File: config.mk
export PLATFORM = ihp-sg13g2
export DESIGN_NAME = instr_fetch_unit
export DESIGN_NICKNAME = d
export VERILOG_FILES = /design/src/rtl/instr_fetch_unit.sv
export SDC_FILE = /design/constraint.sdc
export NUM_CORES = 1
export LEC_CHECK = 0
export BUFFER_PORTS_ARGS = -buffer_cell sg13g2_buf_2
export CAP_MARGIN = 25
export CORE_ASPECT_RATIO = 0.75
export CORE_UTILIZATION = 58
export DETAILED_ROUTE_END_ITERATION = 6
export GPL_TIMING_DRIVEN = 0
export PLACE_DENSITY = 0.91
export SLEW_MARGIN = 20
export SYNTH_ARGS = -nofsm -noshare
export SYNTH_HDL_FRONTEND = slang
export SYNTH_SLANG_ARGS = --single-unit
File: constraint.sdc
create_clock -name clk -period 1.9 [get_ports clk]
set_input_delay 0.095 -clock clk [delete_from_list [all_inputs] [get_ports clk]]
set_output_delay 0.095 -clock clk [all_outputs]
set_load 0.02 [all_outputs]
File: src/rtl/instr_fetch_unit.sv
// Instruction fetch unit: issues single-beat AXI reads from code RAM, buffers
// returned words with their PCs, and handles redirects and bus errors.
module instr_fetch_unit #(
   parameter logic [31:0] RESET_PC   = 32'h0000_0000,
   parameter int unsigned FIFO_DEPTH = 4
) (
   input  logic        clk,
   input  logic        rst,
   output logic [3:0]  s_cram_arid,
   output logic [31:0] s_cram_araddr,
   output logic [7:0]  s_cram_arlen,
   output logic [2:0]  s_cram_arsize,
   output logic [1:0]  s_cram_arburst,
   output logic        s_cram_arlock,
   output logic [3:0]  s_cram_arcache,
   output logic [2:0]  s_cram_arprot,
   output logic [3:0]  s_cram_arqos,
   output logic        s_cram_arvalid,
   input  logic        s_cram_arready,
   output logic        s_cram_rready,
   input  logic [3:0]  s_cram_rid,
   input  logic [31:0] s_cram_rdata,
   input  logic [1:0]  s_cram_rresp,
   input  logic        s_cram_rlast,
   input  logic        s_cram_rvalid,
   output logic        instr_valid,
   output logic [31:0] instr,
   output logic [31:0] instr_pc,
   input  logic        instr_ready,
   input  logic        redirect_valid,
   input  logic [31:0] redirect_pc,
   output logic        fetch_error
);

   localparam int unsigned AW = (FIFO_DEPTH > 1) ? $clog2(FIFO_DEPTH) : 1;
   localparam int unsigned CW = $clog2(FIFO_DEPTH + 1);
   localparam int unsigned SW = CW + 1;
   localparam logic [1:0]  RESP_OKAY = 2'b00;

   typedef enum logic [1:0] {
      FETCH = 2'd0,
      DRAIN = 2'd1,
      ERR   = 2'd2
   } state_e;

   typedef struct packed {
      logic [31:0] pc;
      logic [31:0] data;
   } entry_t;

   state_e         state_q, state_d;
   logic [31:0]    fetch_pc_q, fetch_pc_d;
   logic [31:0]    resp_pc_q, resp_pc_d;
   logic [CW-1:0]  outstanding_q, outstanding_d;
   logic [CW-1:0]  occupancy_q, occupancy_d;
   logic [AW-1:0]  wr_ptr_q, wr_ptr_d;
   logic [AW-1:0]  rd_ptr_q, rd_ptr_d;
   logic           arvalid_q, arvalid_d;
   logic [31:0]    araddr_q, araddr_d;
   logic           rready_q, rready_d;
   logic           fetch_error_q, fetch_error_d;
   entry_t         buf_q [FIFO_DEPTH];

   logic           ar_hs;
   logic           r_hs;
   logic           pop;
   logic           push;
   logic           ar_pending;
   logic           unused_inputs;

   assign unused_inputs = ^{s_cram_rid, s_cram_rlast, redirect_pc[1:0]};

   assign s_cram_arid    = 4'd0;
   assign s_cram_arlen   = 8'd0;
   assign s_cram_arsize  = 3'b010;
   assign s_cram_arburst = 2'b01;
   assign s_cram_arlock  = 1'b0;
   assign s_cram_arcache = 4'd0;
   assign s_cram_arprot  = 3'd0;
   assign s_cram_arqos   = 4'd0;

   assign s_cram_arvalid = arvalid_q;
   assign s_cram_araddr  = araddr_q;
   assign s_cram_rready  = rready_q;
   assign fetch_error    = fetch_error_q;
   assign instr_valid    = (occupancy_q != '0);
   assign instr          = buf_q[rd_ptr_q].data;
   assign instr_pc       = buf_q[rd_ptr_q].pc;

   assign ar_hs      = arvalid_q && s_cram_arready;
   assign r_hs       = s_cram_rvalid && rready_q;
   assign pop        = instr_valid && instr_ready;
   assign ar_pending = arvalid_q && !s_cram_arready;

   // Next-state, credit accounting and request generation
   always_comb begin
      state_d       = state_q;
      fetch_pc_d    = fetch_pc_q;
      resp_pc_d     = resp_pc_q;
      outstanding_d = outstanding_q;
      occupancy_d   = occupancy_q;
      wr_ptr_d      = wr_ptr_q;
      rd_ptr_d      = rd_ptr_q;
      arvalid_d     = arvalid_q;
      araddr_d      = araddr_q;
      rready_d      = 1'b1;
      fetch_error_d = fetch_error_q;
      push          = 1'b0;

      if (ar_hs) begin
         outstanding_d = outstanding_d + CW'(1);
         arvalid_d     = 1'b0;
         // Only live requests advance the fetch address; stale ones are drained
         if (state_q == FETCH) begin
            fetch_pc_d = fetch_pc_q + 32'd4;
         end
      end
      if (r_hs) begin
         outstanding_d = outstanding_d - CW'(1);
      end

      case (state_q)
         FETCH: begin
            if (r_hs) begin
               if (s_cram_rresp == RESP_OKAY) begin
                  push = 1'b1;
               end else begin
                  fetch_error_d = 1'b1;
                  state_d       = ERR;
               end
            end
         end
         DRAIN: begin
            if ((outstanding_q == '0) && !arvalid_q) begin
               state_d = FETCH;
            end
         end
         ERR: begin
            state_d = ERR;
         end
         default: begin
            state_d = FETCH;
         end
      endcase

      if (push) begin
         wr_ptr_d    = wr_ptr_q + AW'(1);
         resp_pc_d   = resp_pc_q + 32'd4;
         occupancy_d = occupancy_d + CW'(1);
      end
      if (pop) begin
         rd_ptr_d    = rd_ptr_q + AW'(1);
         occupancy_d = occupancy_d - CW'(1);
      end

      // Redirect flushes everything; a still-pending AR must drain as stale
      if (redirect_valid) begin
         push          = 1'b0;
         occupancy_d   = '0;
         wr_ptr_d      = '0;
         rd_ptr_d      = '0;
         fetch_pc_d    = {redirect_pc[31:2], 2'b00};
         resp_pc_d     = {redirect_pc[31:2], 2'b00};
         fetch_error_d = 1'b0;
         state_d       = ((outstanding_d != '0) || ar_pending) ? DRAIN : FETCH;
      end

      if (!arvalid_d && (state_d == FETCH) &&
          ((SW'(outstanding_d) + SW'(occupancy_d)) < SW'(FIFO_DEPTH))) begin
         arvalid_d = 1'b1;
         araddr_d  = fetch_pc_d;
      end
   end

   always_ff @(posedge clk) begin
      if (rst) begin
         state_q       <= FETCH;
         fetch_pc_q    <= RESET_PC;
         resp_pc_q     <= RESET_PC;
         outstanding_q <= '0;
         occupancy_q   <= '0;
         wr_ptr_q      <= '0;
         rd_ptr_q      <= '0;
         arvalid_q     <= 1'b0;
         araddr_q      <= RESET_PC;
         rready_q      <= 1'b0;
         fetch_error_q <= 1'b0;
      end else begin
         state_q       <= state_d;
         fetch_pc_q    <= fetch_pc_d;
         resp_pc_q     <= resp_pc_d;
         outstanding_q <= outstanding_d;
         occupancy_q   <= occupancy_d;
         wr_ptr_q      <= wr_ptr_d;
         rd_ptr_q      <= rd_ptr_d;
         arvalid_q     <= arvalid_d;
         araddr_q      <= araddr_d;
         rready_q      <= rready_d;
         fetch_error_q <= fetch_error_d;
      end
   end

   // Instruction buffer storage, no reset needed
   always_ff @(posedge clk) begin
      if (!rst && push) begin
         buf_q[wr_ptr_q] <= '{pc: resp_pc_q, data: s_cram_rdata};
      end
   end

endmodule

* Yosys cells after proc, flatten, opt, wreduce, memory -nomap -nowiden
Memory sizes are Yosys's and may differ from the RTL's. A register that Yosys moved wholly into a read port is not among the register bits. Cells that the tools add are included.
Storage, ports and cells: register bits after elaboration 111, bits in writable memories 256, output and inout bits 129, word-level logic and storage cells 75, memories kept 1
Cells by class: $add $sub $neg 9, order comparisons 1, eq/ne operators 2, multiplexer cells 27, bitwise logic cells 1, reductions and logical operators 22
Memory list:
- buf_q | words 4, bits a word 64, read ports 1, clocked after memory_dff 1, wr ports 1, line 62 | entry_t buf_q [FIFO_DEPTH];
Operators by type and width (number):
- $mux W32 | 5
- $add A32 B3 Y32 const B | 2
- $mux W3 | 5
- $mux W2 | 6
- $mux W1 | 10
- $logic_and A1 B1 Y1 | 8
- $add A3 B1 Y3 const B | 2
- $logic_not A2 Y1 | 3
- $pmux W2 S3 | 1
- $reduce_bool A3 Y1 | 2
- $sub A3 B1 Y3 const B | 2
- $add A2 B1 Y2 const B | 2
- $add A3 B3 Y4 | 1
- $logic_not A1 Y1 | 4
- $lt A4 B3 Y1 const B | 1
- $logic_not A3 Y1 | 1
- $reduce_and A3 Y1 | 1
- $eq A2 B1 Y1 const B | 1
- $eq A2 B2 Y1 const B | 1
- $reduce_bool A2 Y1 | 1
- $reduce_or A2 Y1 | 1
- $logic_or A1 B1 Y1 | 1
- $not A1 Y1 | 1

* Depth between registers and ports, before layout
Gate-level depths: netlist of the first run.
word-level depth 12, mapped depth 12

* Least setup slack after synthesis of the first run
OpenSTA, ideal clock, no wires.
kind register to register, from register rready_q (netlist: s_cram_rready), to register resp_pc_q[29], setup time 0.123 ns, arrival 1.662 ns, required time 1.777 ns, path slack 0.115 ns, stages on the path, launching flop included 13, period minus slack after synthesis 1.785 ns, cell sequence dfrbpq_1 > and2_1 > buf_2 > and4_1 > buf_2 > nand4_1 > buf_4 > or4_1 > buf_4 > nor4_2 > nand4_1 > xor2_1 > a21oi_2
Between the ends: cells in the longest elaborated chain, start to end 4
RTL lines:
- start, declared | line 60 | logic rready_q, rready_d;
- start signal, assigned | line 198 | rready_q <= rready_d;
- $logic_and A1 B1 Y1 | line 91 | assign r_hs = s_cram_rvalid && rready_q;
- $mux W1 | line 124 | if (r_hs) begin
- $mux W1 | line 122 | case (state_q)
- $reduce_bool A2 Y1 (no source line)
- end signal, assigned | line 191 | resp_pc_q <= resp_pc_d;
- end, declared | line 53 | logic [31:0] resp_pc_q, resp_pc_d;
Every way passes these cells. A chain may end at the register's enable or synchronous reset.

* Final worst setup path of the first run
Same ends and word-level chain as after synthesis.

==> results of run 1 <==
-- power groups by stage --
stage          Sequential (mW)  Clock [mW]  Combinational (mW)
5_1_grt                   11.0        6.47                2.04
4_1_cts                   11.0        6.19                1.79
6_report                  11.0        6.16                1.90
2_1_floorplan             11.1           0                1.06
3_3_place_gp              11.0           0                1.61
3_5_place_dp              11.1           0                1.67
-- worst register-to-register path, stage by stage (launching register included) --
cell	delay, ns
dfrbpq_1	0.20
and2_2	0.13
buf_8	0.08
and4_2	0.20
nand4_1	0.10
buf_4	0.11
or4_1	0.20
buf_4	0.09
nor4_2	0.13
buf_1	0.13
nand4_1	0.12
xor2_1	0.17
a21oi_2	0.09
-- timing repair --
item | 4_1_cts | 5_1_grt
gates resized for setup | 52 | 30
pin swaps | 10 | 9
setup buffers | 10 | 11
hold buffers | 40 | 0
endpoints found under the setup margin | 254 | 216
hold endpoints to repair | 133 | 0
-- final cells by class --
type | count | area share, %
buffer | 134 | 2.87
clock buffer | 57 | 6.22
clock inverter | 1 | 0.0142
inverter | 17 | 0.241
tie | 390 | 7.37
sequential | 359 | 45.8
multi-input combinational | 736 | 29.7
timing repair buffer | 292 | 7.78
-- worst paths after layout --
| kind | cells after the start | endpoint | from | slack [ns] |
|---|---|---|---|---|
| max | 12 | resp_pc_q[29]$_SDFFE_PP0P_ | s_cram_rready$_DFF_P_ | 0.03 |
| min reg2reg | 1 | fetch_pc_q[0]$_SDFF_PP0_ | fetch_pc_q[0]$_SDFF_PP0_ | 0.27 |
| min | 3 | resp_pc_q[13]$_SDFFE_PP0P_ | redirect_pc[13] | 0.02 |
| max reg2reg | 12 | resp_pc_q[29]$_SDFFE_PP0P_ | s_cram_rready$_DFF_P_ | 0.03 |
-- sequential cells by signal, indices dropped and copies added, names as in the netlist, named ones only --
register	count
outstanding_q	3
buf_q	248
state_q	2
fetch_pc_q	32
occupancy_q	3
s_cram_araddr	32
rd_ptr_q	2
s_cram_rready	1
resp_pc_q	30
s_cram_arvalid	1
fetch_error	1
wr_ptr_q	2
-- routing by layer --
metal | global-route usage [%] | vias up | routed length (um)
Metal3 | 17.1 | 319 | 25600
Metal4 | 0.468 | 6 | 2330
Metal1 | - | 5858 | -
Metal2 | 29.2 | 5337 | 33500
Metal5 | 0 | - | 6
-- per-stage QoR --
step	cells	power (mW)	util [%]	TNS (ns)	worst slack [ns]
finish	1986	19.0	75.9	0	0.0258
global route	1986	19.5	75.9	-0.111	-0.0114
CTS	1975	19.0	75.4	0	0.00242
detailed placement	1871	12.7	69.0	-49.88	-0.446
global placement	1807	12.6	68.0	-8.05	-0.133
floorplan	1642	12.1	-	0	0.115
-- cell families after synthesis --
logic type	Yosys count	synth area share, %
DFF	359	58.4
other	2	0.0482
xor gates and xnor gates	66	3.18
AOI/OAI and AO/OA	129	4.03
muxes	336	24.3
and+or+nand+nor	205	6.24
buffers and inverters	157	3.79
-- cell usage after synthesis (4+ instances only) --
cell type  number
and4_1          4
and2_1         17
o21ai_1        51
nand2_1        41
nand4_1        19
nor2_1         35
nand3_1        20
mux2_1        274
dfrbpq_1      359
buf_2          10
mux4_1         62
nor3_1          7
a21oi_1        67
buf_1         128
xor2_1         29
xnor2_1        37
and3_1          7
inv_1          17
or2_1           4
nor2b_1        37
nor4_2          4
a21o_1          5
==> impl_metrics.yaml, run 1 <==
worst_setup_path:
  cp-start-kind: "flip-flop"
  critPathMaxStageDelay_ns: 0.20
  critPathBufInv: 4
  arrival_ns: 2.07
  worst_ep_required_time_ns: 2.10
  cpMaxStageDelayCell: "dfrbpq_1"
  path_cells: "and2_2, buf_8, and4_2, nand4_1, buf_4, or4_1, buf_4, nor4_2, buf_1, nand4_1, xor2_1, a21oi_2"
  crit_fanout: 6
  cp-end-kind: "flip-flop"
  critical-path-top-delay-family: "simple AND/OR/NAND/NOR gates"
  crit_type: "reg2reg"
power:
  switching_share_pct: 17.2
  power_frac_clock_pct: 32.3
  p_int_mw: 15.8
  switchingPower_mw: 3.27
  power.sequential.fraction_pct: 57.7
  comb_power_share_pct: 10.0
  peakVddDrop_mv: 6.64
  power_leakage_nw: 1070
  p_per_area_nw_per_um2: 496
cells_and_area:
  layout_common_cells: "tiehi (361), dfrbpq_1 (356), mux2_1 (274)"
  multi_input_area_um2: 11400
  nFillCells: 1847
  regArea_um2: 17600
  final_common_cell: "tiehi"
  fin_nets: 2061
  area_growth_pct: 27.5
  drive_above_1_share_pct: 14.8
  antenna_cells: 0
  final_area_um2: 38400
floorplan:
  std_cell_rows: 51
  boundaryPins: 206
  die_y_um: 232
  n_tap_cell: 0
  core_um2: 50600
  die_w_um: 298
  die_area_um2: 69300
  start_util_pct: 59.5
synthesis:
  yosysTopAreaCell: "dfrbpq_1"
  synth_area_leaders: "dfrbpq_1 (58%), mux2_1 (17%), mux4_1 (7.8%)"
  yosys_warnings: 1
  netlist_instances: 1254
  synth.avg_cell_area_um2: 24.0
  syn_area_um2: 30100
  ys.flop_type: "dfrbpq_1"
  yosys_register_bits: 359
  synth.yosys.seq_area_share_pct: 58.4
  ys_types: 33
  synthDominantCellAreaShare_pct: 58.4
sta:
  max_freq_mhz: 534
  timing.hold.ws_ns: 0.0247
  relSlewSlack_pct: 86.1
  tightest_slew_ns: 0.350
  setup_viol: 0
  timing.final.crit_share_pct: 98.6
  final-hold-violation-count: 0
  drv_fanout: 0
  finClkSkew_ns: 0.0136
  min_period_ns: 1.87
  drv_slew: 0
global_route:
  grt_pass1_vias: 12133
  grt_pass1_wl_mm: 92.0
  overflow: 0
  antenna_found_initial: 0
  grt_usage_pct: 11.4
  grt_max_degree: 11
clock_network:
  clk_pin_slew_ns: 0.03
  cts_tree: "done"
  cts_htree_levels: 3
  clk_latency_ns: 0.33
  clock-sinks: 359
  root_buffer: "buf_8"
  cts_buffer_depth: 3
  cts_made_buffers: 54
min_path:
  hold_path_class: "in2reg"
route:
  drtIter0Drc: 769
  postRouteAntennaNets: 0
  avgRoutedWirePerCell_um: 30.9
  first_pass_iters: 5
  via_per_inst: 5.80
  drc: 0
  finalWirelength_mm: 61.4
  num_vias: 11520
place:
  dp_hpwl_mm: 45.1
  placed_area_um2: 34900
  place.gp.congestion: 0.551
  io_buffers: 165
run_status:
  status: "finished clean"
job:
  cap_violations: 0
(Power assumes the default switching activity.)
==> run 2: changes to the inputs <==
CORE_UTILIZATION = 52   (was 58)
PLACE_DENSITY = 0.87   (was 0.91)
clock period = 1.5 ns   (was 1.9 ns; I/O delays follow)
==> impl_metrics.yaml, run 2 (synthesis gave the netlist of run 1 again) <==
sta:
  relSlewSlack_pct: 88.4
  finClkSkew_ns: 0.00638
  timing.final.crit_share_pct: 125
  tightest_slew_ns: 0.291
  max_freq_mhz: 531
  rsz0062_at_grt: "true"
  timing.hold.ws_ns: 0.0310
  final-hold-violation-count: 0
  fin_tns_setup_ns: -53.50
  setup_viol: 276
  fin_ws_ns: -0.382
  min_period_ns: 1.88
  drv_fanout: 0
  drv_slew: 0
global_route:
  grt_usage_pct: 11.0
  grtUsagemetal4_pct: 1.21
  grtUsagemetal3_pct: 15.9
  grt_pass1_wl_mm: 96.9
  use_metal2_pct: 28.3
  grt_max_degree: 11
  antenna_found_initial: 0
  grt_pass1_vias: 12536
  overflow: 0
  busiest_layer: "Metal2"
route:
  via_per_inst: 5.81
  finalWirelength_mm: 67.6
  drc: 0
  avgRoutedWirePerCell_um: 32.8
  drtIter0Drc: 743
  postRouteAntennaNets: 0
  first_pass_iters: 4
  num_vias: 11968
power:
  power_mw: 25.1
  power_leakage_nw: 1340
  peakVddDrop_mv: 14.4
  p_per_area_nw_per_um2: 606
floorplan:
  die_area_um2: 76200
  std_cell_rows: 54
  die_w_um: 313
  core_um2: 56600
  start_util_pct: 53.2
  die_y_um: 243
  n_tap_cell: 0
  boundaryPins: 206
worst_setup_path:
  path_cells: "nor4_2, buf_1, and2_1, buf_2, buf_8, buf_1, buf_8, buf_8, nand4_1, buf_2, buf_8, buf_16, buf_16, buf_16, buf_16, mux2_1"
  cpMaxStageDelayCell: "dfrbpq_2"
  cp-end-kind: "flip-flop"
  critPathBufInv: 12
  reg2reg_depth: 16
  regToRegEndpoint: "buf_q[3][49]$_DFFE_PP_"
  crit_type: "reg2reg"
  cp-start-kind: "flip-flop"
  reg2reg_slack_ns: -0.38
  rr_startpoint: "state_q[0]$_SDFF_PP0_"
  crit_fanout: 8
  arrival_ns: 2.03
  worst_ep_required_time_ns: 1.64
  critical-path-top-delay-family: "buffers and inverters"
  critPathMaxStageDelay_ns: 0.19
clock_network:
  clk_pin_slew_ns: 0.02
  clk_latency_ns: 0.27
  cts_htree_levels: 3
  cts_tree: "done"
  clock-sinks: 359
  cts_made_buffers: 54
  root_buffer: "buf_16"
  cts_buffer_depth: 3
run_status:
  violations: "negative setup slack"
  status: "finished with violations"
cells_and_area:
  fin_nets: 2135
  largest-register: "buf_q"
  area_growth_pct: 37.4
  drive_above_1_share_pct: 19.8
  fin_util_pct: 73.1
  antenna_cells: 0
  final_common_cell: "tiehi"
  layout_common_cells: "tiehi (361), dfrbpq_1 (349), mux2_1 (274)"
  largest_reg_flops: 248
min_path:
  hold_path_class: "in2reg"
  whs_endpoint: "buf_q[3][30]$_DFFE_PP_"
  worstHoldStart: "s_cram_rdata[30]"
  holdPathStages: 2
job:
  cap_violations: 0
place:
  io_buffers: 165
  place.gp.congestion: 0.526
  dp_slack_ns: -0.891
  dp_hpwl_mm: 45.3
[run 2: cell count changes in the layout (fill, tap and decap cells not counted), sizes merged]
cell | previous run | this run
buf | 443 | 529
dlygate4sd3 | 40 | 28
[run 2: where the power goes]
group          internal, mW  switching [mW]
clock                  5.53            2.82
sequential             13.7           0.224
combinational          1.51            1.30
total                  20.7            4.35
[run 2: per-stage QoR]
| stage | cell area, um2 | instances |
|---|---|---|
| 2_1_floorplan | 33000 | 1642 |
| 3_3_place_gp | 34500 | 1807 |
| 3_5_place_dp | 35000 | 1871 |
| 4_1_cts | 40500 | 2033 |
| 5_1_grt | 41400 | 2060 |
| 6_report | 41400 | 2060 |
[run 2: worst max-delay path by stage]
stage | from | end | slack [ns] | cells after the start
after global placement | redirect_valid | buf_q[0][3]$_DFFE_PP_ | -0.56 | 8
after global routing | state_q[0]$_SDFF_PP0_ | buf_q[3][49]$_DFFE_PP_ | -0.48 | 16
after floorplan | s_cram_rready$_DFF_P_ | resp_pc_q[31]$_SDFFE_PP0P_ | -0.21 | 12
after detailed placement | s_cram_rready$_DFF_P_ | buf_q[3][29]$_DFFE_PP_ | -0.89 | 12
final | state_q[0]$_SDFF_PP0_ | buf_q[3][49]$_DFFE_PP_ | -0.38 | 16
after CTS | s_cram_rready$_DFF_P_ | outstanding_q[0]$_SDFF_PP0_ | -0.28 | 22
[run 2: area by class of cell]
type,instances,area (um2)
buffer,130,1790
clock buffer,57,2590
clock inverter,1,5.44
fill,2101,15200
inverter,17,98.0
multi-input combinational,736,11500
sequential,359,17600
tie,390,2830
timing repair buffer,370,4930
[run 2: worst register-to-register path: stages, from the launching register on]
cell,delay [ns]
dfrbpq_2,0.19
nor4_2,0.18
buf_1,0.12
and2_1,0.11
buf_2,0.10
buf_8,0.07
buf_1,0.08
buf_8,0.08
buf_8,0.06
nand4_1,0.09
buf_2,0.13
buf_8,0.09
buf_16,0.07
buf_16,0.08
buf_16,0.08
buf_16,0.08
mux2_1,0.15
[run 2: timing repair]
| action | in CTS | in global routing |
|---|---|---|
| hold buffers | 28 | 0 |
| gates resized for setup | 256 | 95 |
| cloned | 0 | 0 |
| endpoints found under the setup margin | 360 | 349 |
| setup buffers | 90 | 34 |
| pin swaps | 36 | 26 |
| endpoints found under the hold margin | 89 | 0 |
[run 2: metal layers]
layer   routed length [um]  share of wire, %
Metal5                   5            0.0074
Metal4                3680               5.4
Metal3               26900                40
Metal2               37000                55
